## config.mk

```make
export PLATFORM = asap7
export DESIGN_NAME = alu_share_arbiter
export DESIGN_NICKNAME = d
export VERILOG_FILES = /design/src/rtl/alu_share_arbiter.sv
export SDC_FILE = /design/constraint.sdc
export NUM_CORES = 1
export LEC_CHECK = 0
export ABC_AREA = 0
export BUFFER_PORTS_ARGS = -buffer_cell BUFx3_ASAP7_75t_R
export CAP_MARGIN = 25
export CELL_PAD_IN_SITES_DETAIL_PLACEMENT = 2
export CELL_PAD_IN_SITES_GLOBAL_PLACEMENT = 2
export CORE_ASPECT_RATIO = 1.75
export CORE_MARGIN = 1
export CORE_UTILIZATION = 30
export CORNER = TC
export CTS_CLUSTER_DIAMETER = 25
export DETAILED_ROUTE_END_ITERATION = 7
export PLACE_DENSITY = 0.72
export RECOVER_POWER = 50
export SKIP_LAST_GASP = 1
export SYNTH_ARGS = -nofsm -noshare
export SYNTH_HDL_FRONTEND = slang
export SYNTH_SLANG_ARGS = --single-unit
```

## constraint.sdc

```tcl
# times in ps, capacitances in fF
create_clock -name clk -period 660 [get_ports clk]
set_clock_uncertainty 20 [all_clocks]
set_input_delay 99 -clock clk [delete_from_list [all_inputs] [get_ports clk]]
set_output_delay 99 -clock clk [all_outputs]
set_load 2 [all_outputs]
```

## src/rtl/alu_share_arbiter.sv

```systemverilog
// Two-requester round-robin front end for a single shared IntegerALU.
// Each requester owns a one-entry registered response buffer, so an accepted
// operation is visible on its response port exactly one cycle later.

// Combinational integer ALU shared by both requesters.
module IntegerALU #(
  parameter int width = 32
) (
  input  logic [3:0]       op,
  input  logic [width-1:0] a,
  input  logic [width-1:0] b,
  output logic [width-1:0] y
);

  localparam int SHW = $clog2(width);

  logic [SHW-1:0] shamt_s;
  logic           lt_signed_s;
  logic           lt_unsigned_s;

  assign shamt_s       = b[SHW-1:0];
  assign lt_signed_s   = ($signed(a) < $signed(b));
  assign lt_unsigned_s = (a < b);

  // Opcode decode; bit 0 only matters for add/sub and srl/sra.
  always_comb begin
    y = {width{1'b0}};
    case (op[3:1])
      3'b000: begin
        if (op[0]) begin
          y = a - b;
        end else begin
          y = a + b;
        end
      end
      3'b001: y = a << shamt_s;
      3'b010: y = {{(width-1){1'b0}}, lt_signed_s};
      3'b011: y = {{(width-1){1'b0}}, lt_unsigned_s};
      3'b100: y = a ^ b;
      3'b101: begin
        // Kept as separate branches so the arithmetic shift stays signed.
        if (op[0]) begin
          y = $unsigned($signed(a) >>> shamt_s);
        end else begin
          y = a >> shamt_s;
        end
      end
      3'b110: y = a | b;
      3'b111: y = a & b;
      default: y = {width{1'b0}};
    endcase
  end

endmodule

module alu_share_arbiter #(
  parameter int width = 32
) (
  input  logic             clk,
  input  logic             rst_n,
  input  logic             req0_valid,
  output logic             req0_ready,
  input  logic [3:0]       req0_op,
  input  logic [width-1:0] req0_a,
  input  logic [width-1:0] req0_b,
  output logic             resp0_valid,
  input  logic             resp0_ready,
  output logic [width-1:0] resp0_data,
  input  logic             req1_valid,
  output logic             req1_ready,
  input  logic [3:0]       req1_op,
  input  logic [width-1:0] req1_a,
  input  logic [width-1:0] req1_b,
  output logic             resp1_valid,
  input  logic             resp1_ready,
  output logic [width-1:0] resp1_data
);

  logic             elig0_s;
  logic             elig1_s;
  logic             grant0_s;
  logic             grant1_s;
  logic [3:0]       alu_op_s;
  logic [width-1:0] alu_a_s;
  logic [width-1:0] alu_b_s;
  logic [width-1:0] alu_y_s;

  logic             resp0_valid_d, resp0_valid_q;
  logic             resp1_valid_d, resp1_valid_q;
  logic [width-1:0] resp0_data_d,  resp0_data_q;
  logic [width-1:0] resp1_data_d,  resp1_data_q;
  logic             last_grant_d,  last_grant_q;

  // A full buffer can only take a new result if it drains on the same edge.
  assign elig0_s = req0_valid && (!resp0_valid_q || resp0_ready);
  assign elig1_s = req1_valid && (!resp1_valid_q || resp1_ready);

  // Round-robin pick: on a tie the requester not served last wins.
  always_comb begin
    grant0_s = 1'b0;
    grant1_s = 1'b0;
    if (elig0_s && elig1_s) begin
      if (last_grant_q) begin
        grant0_s = 1'b1;
      end else begin
        grant1_s = 1'b1;
      end
    end else if (elig0_s) begin
      grant0_s = 1'b1;
    end else if (elig1_s) begin
      grant1_s = 1'b1;
    end else begin
      grant0_s = 1'b0;
      grant1_s = 1'b0;
    end
  end

  assign req0_ready = grant0_s;
  assign req1_ready = grant1_s;

  // Steer the granted requester's operands into the single ALU.
  always_comb begin
    alu_op_s = req0_op;
    alu_a_s  = req0_a;
    alu_b_s  = req0_b;
    if (grant1_s) begin
      alu_op_s = req1_op;
      alu_a_s  = req1_a;
      alu_b_s  = req1_b;
    end else begin
      alu_op_s = req0_op;
      alu_a_s  = req0_a;
      alu_b_s  = req0_b;
    end
  end

  IntegerALU #(.width(width)) u_alu (
    .op (alu_op_s),
    .a  (alu_a_s),
    .b  (alu_b_s),
    .y  (alu_y_s)
  );

  // Buffer and fairness next-state: refill wins over drain; idle keeps pointer.
  always_comb begin
    resp0_valid_d = resp0_valid_q;
    resp0_data_d  = resp0_data_q;
    resp1_valid_d = resp1_valid_q;
    resp1_data_d  = resp1_data_q;
    last_grant_d  = last_grant_q;

    if (grant0_s) begin
      resp0_valid_d = 1'b1;
      resp0_data_d  = alu_y_s;
    end else if (resp0_valid_q && resp0_ready) begin
      resp0_valid_d = 1'b0;
    end else begin
      resp0_valid_d = resp0_valid_q;
    end

    if (grant1_s) begin
      resp1_valid_d = 1'b1;
      resp1_data_d  = alu_y_s;
    end else if (resp1_valid_q && resp1_ready) begin
      resp1_valid_d = 1'b0;
    end else begin
      resp1_valid_d = resp1_valid_q;
    end

    if (grant0_s) begin
      last_grant_d = 1'b0;
    end else if (grant1_s) begin
      last_grant_d = 1'b1;
    end else begin
      last_grant_d = last_grant_q;
    end
  end

  // State registers; reset empties both buffers and favours requester 0.
  always_ff @(posedge clk or negedge rst_n) begin
    if (!rst_n) begin
      resp0_valid_q <= 1'b0;
      resp1_valid_q <= 1'b0;
      resp0_data_q  <= {width{1'b0}};
      resp1_data_q  <= {width{1'b0}};
      last_grant_q  <= 1'b1;
    end else begin
      resp0_valid_q <= resp0_valid_d;
      resp1_valid_q <= resp1_valid_d;
      resp0_data_q  <= resp0_data_d;
      resp1_data_q  <= resp1_data_d;
      last_grant_q  <= last_grant_d;
    end
  end

  assign resp0_valid = resp0_valid_q;
  assign resp1_valid = resp1_valid_q;
  assign resp0_data  = resp0_data_q;
  assign resp1_data  = resp1_data_q;

endmodule

```

==> flow_summary.toml, run 1 <==
[global_route]
grt_max_degree = 99
grt_usage_pct = 14.6
grt_overflow = 0
grt_pass1_vias = 24500
grt_pass1_wl_um = 17100

[critical_path]
crit_arrival_ps = 658
worst-setup-path-type = "flip-flop to flip-flop"
path_max_fanout = 72
worstSetupStartpointType = "flip-flop"
required_ps = 675
cp-end-kind = "flip-flop"
rrSetupSlack_ps = 17

[sta]
slew_viol_final = 0
hold_viol_final = 0
fin_crit_sh_pct = 97.4
clock.fmax_ghz = 1.56
slew_headroom_pct = 18.7
tightestPinTransition_ps = 260
period_needed_ps = 643
setup_tns_ps = 0
finalSetupViolCount = 0
rsz0062_at_grt = "false"
finalWorstSetupSlack_ps = 17.5

[floorplan]
fp.dieArea_um2 = 995
io_pins = 210
initial_core_util_pct = 30.1
die_w_um = 24.3
core-area_um2 = 865
die_height_um = 41.0
rows = 144

[logic_synthesis]
synth_area_per_cell_um2 = 0.107
ys_ff_latch = 67
synth.distinct_cells = 46
synth_seq_area_share_pct = 9.75
synth_area_um2 = 261
synthArstFlopShare_pct = 100
yosysWarnings = 1
post_synth_inst_count = 2440
synth_ff_type = "DFFASRHQNx1"

[route]
routed_via_density = 9.30
drt_iter0_drc = 752
ant_nets = 0
drcViolationCount = 0
first_pass_iters = 4
vias = 27200
wl_per_cell_um = 4.29
totalWireLength_um = 12600

[clock_tree]
post-cts-setup-buffers = 0
ctsResizeCount = 0
cts_htree_levels = 3
numCtsBuffers = 9
clock-root-buffer = "BUFx8"
clk_pin_slew_ps = 15
ctsHoldBuffers = 0
cts_sinks = 67
cts_tree = "built"
clock_path_buffers = 2
clk_latency_ps = 54

[hold_path]
worstHoldPathType = "primary input to flip-flop"

[pwr]
ir_drop_mv = 1.10
p_per_area_nw_per_um2 = 5010
p_leak_uw = 0.231

[placed_design]
pre_cts_ws_ps = 30.9
port_buffers = 209
gp_congestion = 0.663
place_hpwl_um = 10600

[finish]
fin_nets = 2775
antenna-diode-count = 0
drive_gt1_share_pct = 43.7
final.fill_count = 5310
syn_to_final_growth_pct = 10.8

[status]
status = "completed"

[flow_run]
drv_cap = 0
-- final timing paths --
| kind | startpoint | to | cells past startpoint |
|---|---|---|---|
| max reg2reg | resp0_valid$_DFFE_PN0P_ | resp1_data[30]$_DFFE_PN0P_ | 12 |
| min | resp1_ready | resp1_valid$_DFFE_PN0P_ | 2 |
| min in group asynchronous | rst_n | resp1_data[31]$_DFFE_PN0P_ | 1 |
| max in group asynchronous | rst_n | resp0_valid$_DFFE_PN0P_ | 2 |
| max | resp0_valid$_DFFE_PN0P_ | resp1_data[30]$_DFFE_PN0P_ | 12 |
| min reg2reg | resp1_valid$_DFFE_PN0P_ | resp1_valid$_DFFE_PN0P_ | 1 |
-- Yosys cell counts (15+ instances only) --
library cell,n,area share [%]
AND2x2,248,8.3
AND3x1,150,5.0
AND4x1,32,1.3
AO211x2,16,1.4
AO21x1,318,11
AO221x1,62,3.5
AO22x1,23,1.2
AO32x1,24,1.1
AOI211x1,22,1.5
AOI21x1,82,3.7
AOI22x1,17,0.95
BUFx2,172,4.8
BUFx3,26,0.87
DFFASRHQNx1,67,9.7
INVx1,146,2.5
MAJx2,15,0.76
NAND2x1,136,4.6
NOR2x1,61,2.0
OA211x2,204,9.1
OA21x2,140,5.5
OAI21x1,30,1.3
OR2x2,60,2.0
OR3x1,190,6.4
OR4x1,24,0.94
XNOR2x2,71,4.4
-- power by group --
group	switching, uW	leakage, uW	internal [uW]
clock network	45.5	0.00356	72.9
registers	26.8	0.0118	176
logic	629	0.216	496
total	702	0.231	744
-- critical path, cell delays in order (launching register included) --
cell and delay, ps:
DFFASRHQNx1 73, OA21x2 46, AO21x2 48, BUFx10 39
AOI21x1 66, OA211x2 67, OA211x2 39, OR4x1 40
AOI22x1 20, NAND2x1 15, OA221x2 39, NAND2x1 22
OA21x2 28
-- registers in the layout (all words and copies together), names as in the netlist --
signal / cells
resp1_valid: 1
resp1_data: 32
last_grant_q: 1
resp0_valid: 1
resp0_data: 32
-- per-stage QoR --
stage	utilization (%)	std cells	instance area [um2]	hold WS, ps	power, uW
after CTS	33.4	2926	289	32.4	1450
after global routing	33.4	2926	289	32.1	1490
after global placement	33.1	2910	287	46.9	1310
after detailed placement	33.1	2910	287	48.2	1330
after floorplan	-	2506	263	44.1	1020
final	33.4	2926	289	36.1	1450
-- cell type report --
class	instances	area, um2	area share, %
sequential	67	25.4	8.80
tap	288	8.40	2.91
tie	67	2.93	1.02
inverter	148	6.53	2.26
clock inverter	2	0.160	0.0556
clock buffer	14	2.43	0.844
timing repair buffer	319	29.7	10.3
multi-input combinational	2021	213	73.8
-- cell families (layout without fill, tap and decap cells) --
logic type	after synthesis	count (layout)	share of synthesized area (%)
AND/OR/NAND/NOR	920	920	31.6
buffers and inverters	351	483	8.45
flip-flops	67	67	9.75
XOR/XNOR	81	81	4.99
other	1	67	0.0168
AO/OA/AOI/OAI	1005	1005	44.5
adder cells (fa/ha/maj)	15	15	0.756
-- placed cells by master (no fill, tap or decap), drive strengths merged, types with 2 or more instances in the layout --
| cell | count |
|---|---|
| AND2 | 248 |
| AND3 | 150 |
| AND4 | 32 |
| AND5 | 4 |
| AO21 | 319 |
| AO211 | 16 |
| AO22 | 24 |
| AO221 | 62 |
| AO222 | 13 |
| AO31 | 9 |
| AO32 | 24 |
| AOI21 | 82 |
| AOI211 | 22 |
| AOI22 | 17 |
| AOI221 | 9 |
| BUF | 333 |
| DFFASRHQN | 67 |
| INV | 150 |
| MAJ | 15 |
| NAND2 | 136 |
| NAND3 | 3 |
| NOR2 | 61 |
| NOR3 | 6 |
| OA21 | 140 |
| OA211 | 204 |
| OA22 | 13 |
| OA221 | 2 |
| OA31 | 5 |
| OA33 | 2 |
| OAI21 | 30 |
| OAI22 | 11 |
| OR2 | 60 |
| OR3 | 190 |
| OR4 | 24 |
| OR5 | 6 |
| TIEHI | 67 |
| XNOR2 | 71 |
| XOR2 | 10 |
-- per-layer routing --
metal | global-route usage, % | wire length, um
M7 | 0.212 | 22
M2 | 28.5 | 4050
M5 | 7.62 | 1020
M6 | 0.00635 | 1
M4 | 2.06 | 986
M3 | 32.5 | 6480
Note: power is estimated with default switching activity, not from simulation.
==> run 2, diff against run 1 <==
- RECOVER_POWER: 50 -> 25
==> flow_summary.toml, run 2 (synthesis gave the netlist of run 1 again) <==
[floorplan]
rows = 144
die_w_um = 24.3
fp.dieArea_um2 = 995
core-area_um2 = 865
die_height_um = 41.0
initial_core_util_pct = 30.1
io_pins = 210

[critical_path]
path_max_fanout = 72
slowest_delay_ps = 73
cp-end-kind = "flip-flop"
cp_num_buf_inv = 1
rr_startpoint = "resp0_valid$_DFFE_PN0P_"
crit_family = "compound AO/OA/AOI/OAI gates"
rrSetupSlack_ps = 18
rr_endpoint = "resp1_data[30]$_DFFE_PN0P_"
required_ps = 675
path_cells = "OA21x2 -> AO21x2 -> BUFx10 -> AOI21x1 -> OA211x2 -> OA211x2 -> OR4x1 -> AOI22x1 -> NAND2x1 -> OA221x2 -> NAND2x1 -> OA21x2"
worst-setup-path-type = "flip-flop to flip-flop"
reg2regPathDepth = 12
crit_arrival_ps = 658
slowest_stage = "DFFASRHQNx1"
worstSetupStartpointType = "flip-flop"

[clock_tree]
clock-root-buffer = "BUFx8"
post-cts-setup-buffers = 0
cts_htree_levels = 3
clk_latency_ps = 54
numCtsBuffers = 9
cts_sinks = 67
clock_path_buffers = 2
ctsResizeCount = 0
ctsHoldBuffers = 0
clk_pin_slew_ps = 15
cts_tree = "built"

[route]
drcViolationCount = 0
wl_per_cell_um = 4.29
totalWireLength_um = 12600
vias = 27200
routed_via_density = 9.30
ant_nets = 0
drt_iter0_drc = 755
first_pass_iters = 4

[sta]
tightestPinTransition_ps = 260
clock.fmax_ghz = 1.56
finalSetupViolCount = 0
period_needed_ps = 642
rsz0062_at_grt = "false"
slew_viol_final = 0
fin_crit_sh_pct = 97.3
hold_viol_final = 0
setup_tns_ps = 0
slew_headroom_pct = 18.8

[flow_run]
drv_cap = 0

[placed_design]
port_buffers = 209
dp_cells = 2910
gp_congestion = 0.663
place_hpwl_um = 10600

[finish]
fin_cells = 2926
final_common_cell = "AO21x1"
antenna-diode-count = 0
fin_nets = 2775
final_cell_mix = "313 x AO21x1, 285 x BUFx3, 248 x AND2x2"
syn_to_final_growth_pct = 11.0
drive_gt1_share_pct = 43.7

[pwr]
p_per_area_nw_per_um2 = 5030
ir_drop_mv = 1.11
p_leak_uw = 0.232

[hold_path]
whs_endpoint = "resp1_valid$_DFFE_PN0P_"
hold_depth = 2
worstHoldPathType = "primary input to flip-flop"
hp-start = "resp1_ready"

[global_route]
grt_pass1_vias = 24500
grt_max_degree = 99
grt_usage_pct = 14.6
grt_pass1_wl_um = 17100
grt_overflow = 0

[status]
status = "completed"
-- run 2: area by class of cell --
cell class / instances / area [um2]
multi-input combinational: 2021 / 213
clock buffer: 14 / 2.43
clock inverter: 2 / 0.160
timing repair buffer: 319 / 30.2
fill: 5313 / 576
tie: 67 / 2.93
tap: 288 / 8.40
inverter: 148 / 6.53
sequential: 67 / 25.4
-- run 2: through the flow --
stage	cell area (um2)	hold WS, ps	setup slack (ps)	total power, uW	util, %
finish	289	36.1	17.6	1460	33.4
global route	289	32.1	15.5	1500	33.4
CTS	289	32.4	64.3	1450	33.4
detailed placement	287	48.2	30.9	1330	33.1
global placement	287	46.9	35.0	1310	33.1
floorplan	263	44.1	124	1020	-
-- run 2: how the worst max path moves through the flow --
stage	startpoint	endpoint	slack, ps	cells after the start
detailed placement	resp0_ready	resp0_data[29]$_DFFE_PN0P_	31	13
finish	resp0_valid$_DFFE_PN0P_	resp1_data[30]$_DFFE_PN0P_	18	12
global route	resp0_valid$_DFFE_PN0P_	resp1_data[30]$_DFFE_PN0P_	16	12
floorplan	resp0_ready	resp1_data[29]$_DFFE_PN0P_	124	14
CTS	resp0_valid$_DFFE_PN0P_	resp1_data[30]$_DFFE_PN0P_	64	12
global placement	resp0_ready	resp1_data[0]$_DFFE_PN0P_	35	15
-- run 2: report_power, final --
part / internal [uW] / switching, uW / leakage [uW] / total, uW
Combinational: 504 / 630 / 0.217 / 1130
Sequential: 176 / 26.8 / 0.0118 / 202
Clock: 72.9 / 45.4 / 0.00356 / 118
-- run 2: metal layers --
| metal | track usage, % | wire [um] | vias to the layer above |
|---|---|---|---|
| M7 | 0.212 | 22 | - |
| M6 | 0.00635 | 3 | 4 |
| M5 | 7.62 | 1020 | 8 |
| M4 | 2.06 | 996 | 288 |
| M3 | 32.5 | 6470 | 1954 |
| M2 | 28.5 | 4040 | 15600 |
| M1 | - | - | 9364 |
==> run 3, diff against run 2 <==
- MAX_ROUTING_LAYER: default -> M5
==> flow_summary.toml, run 3 (synthesis gave the netlist of run 1 again) <==
[critical_path]
cpMostUsedCell = "AND4x1"
rr_startpoint = "resp0_valid$_DFFE_PN0P_"
rr_endpoint = "resp0_data[28]$_DFFE_PN0P_"
crit_arrival_ps = 647
timing.critical_path.from = "resp0_valid$_DFFE_PN0P_"
required_ps = 676
cp-end-kind = "flip-flop"
crit_end = "resp0_data[28]$_DFFE_PN0P_"
reg2regPathDepth = 12
worst-setup-path-type = "flip-flop to flip-flop"
path_max_fanout = 61
slowest_stage = "DFFASRHQNx1"
worstSetupStartpointType = "flip-flop"
rrSetupSlack_ps = 29
slowest_delay_ps = 75
path_cells = "OA21x2 -> AO21x2 -> BUFx10 -> BUFx6f -> AOI21x1 -> AND4x1 -> AND4x1 -> AND4x1 -> OAI21x1 -> OA211x2 -> XNOR2x2 -> AO221x1"

[floorplan]
initial_core_util_pct = 30.1
core-area_um2 = 865
die_w_um = 24.3
die_height_um = 41.0
io_pins = 210
rows = 144
fp.dieArea_um2 = 995

[pwr]
p_leak_uw = 0.233
p_total_uw = 1460
combinationalPowerShare_pct = 78.4
p_per_area_nw_per_um2 = 5030
ir_drop_mv = 1.04
switching_share_pct = 48.6
p_clk_share_pct = 7.7
sequentialPowerShare_pct = 13.9
p_sw_uw = 708
p_int_uw = 749

[global_route]
grt_max_degree = 67
grt_overflow = 0
grt_usage_pct = 19.2
grt_pass1_vias = 24600
grt_pass1_wl_um = 17200

[clock_tree]
cts_tree = "built"
clock-root-buffer = "BUFx8"
clock_path_buffers = 2
ctsResizeCount = 0
clk_pin_slew_ps = 15
cts_htree_levels = 3
cts_sinks = 67
post-cts-setup-buffers = 0
numCtsBuffers = 9
clk_latency_ps = 54
ctsHoldBuffers = 0

[route]
drcViolationCount = 0
ant_nets = 0
wl_per_cell_um = 4.30
drt_iter0_drc = 682
routed_via_density = 9.27
vias = 27200
totalWireLength_um = 12600
first_pass_iters = 4

[finish]
fin_nets = 2778
syn_to_final_growth_pct = 11.2
final.fill_count = 5326
drive_gt1_share_pct = 43.8
antenna-diode-count = 0
fin_area_um2 = 290
final_cell_mix = "313 x AO21x1, 279 x BUFx3, 248 x AND2x2"
final_common_cell = "AO21x1"

[sta]
setup_tns_ps = 0
clock.fmax_ghz = 1.58
fin_crit_sh_pct = 95.6
slew_viol_final = 0
tightestPinTransition_ps = 276
hold_viol_final = 0
rsz0062_at_grt = "false"
finalWorstSetupSlack_ps = 28.8
slew_headroom_pct = 13.9
finalSetupViolCount = 0
whs_ps = 36.1
period_needed_ps = 631

[flow_run]
drv_cap = 0

[hold_path]
worstHoldPathType = "primary input to flip-flop"

[status]
status = "completed"

[placed_design]
placed_cell_area_um2 = 287
port_buffers = 209
place_hpwl_um = 10800
gp_congestion = 0.769
pre_cts_ws_ps = 27.8
[run 3: cell count changes in the layout (fill, tap and decap cells not counted)]
cell	delta
BUFx6f	+9
BUFx3	-6
BUFx10	-2
BUFx8	+1
INVx3	+1
[run 3: through the flow]
stage                     cells  util [%]
after global routing       2929      33.5
after CTS                  2929      33.5
after global placement     2913      33.2
final                      2929      33.5
after detailed placement   2913      33.2
after floorplan            2506         -
[run 3: critical path: cells and delay by family (launching register included)]
| kind | cells | cell delay, ps |
|---|---|---|
| compound gates | 6 | 211 |
| simple gates | 3 | 138 |
| buf+inv | 2 | 85 |
| flops | 1 | 75 |
| xor+xnor | 1 | 32 |
[run 3: worst min-delay path by stage]
stage / from / to / cells past startpoint
after floorplan: resp0_valid$_DFFE_PN0P_ / resp0_valid$_DFFE_PN0P_ / 1
after CTS: resp1_ready / resp1_valid$_DFFE_PN0P_ / 2
after detailed placement: resp1_valid$_DFFE_PN0P_ / resp1_valid$_DFFE_PN0P_ / 1
after global placement: resp1_valid$_DFFE_PN0P_ / resp1_valid$_DFFE_PN0P_ / 1
after global routing: resp1_ready / resp1_valid$_DFFE_PN0P_ / 2
final: resp1_ready / resp1_valid$_DFFE_PN0P_ / 2
[run 3: per-layer routing]
layer,global-route usage (%),vias to the layer above,wire length (um)
M7,-,-,0
M6,-,0,0
M5,5.61,0,735
M4,1.47,226,866
M3,34.2,1837,6780
M2,29.4,15700,4230
M1,-,9370,-
[run 3: area by class of cell]
class	count	area, um2	share of cell area [%]
tap	288	8.40	2.90
tie	67	2.93	1.01
timing repair buffer	322	31.0	10.7
multi-input combinational	2021	213	73.5
clock inverter	3	0.233	0.0805
clock buffer	13	2.20	0.760
inverter	148	6.53	2.25
sequential	67	25.4	8.77
[run 3: power groups by stage]
stage | clock (uW) | sequential, uW | combinational (uW)
after floorplan | 0 | 200 | 824
after global placement | 0 | 204 | 1110
after detailed placement | 0 | 205 | 1130
after CTS | 113 | 203 | 1130
after global routing | 117 | 205 | 1170
final | 112 | 202 | 1140
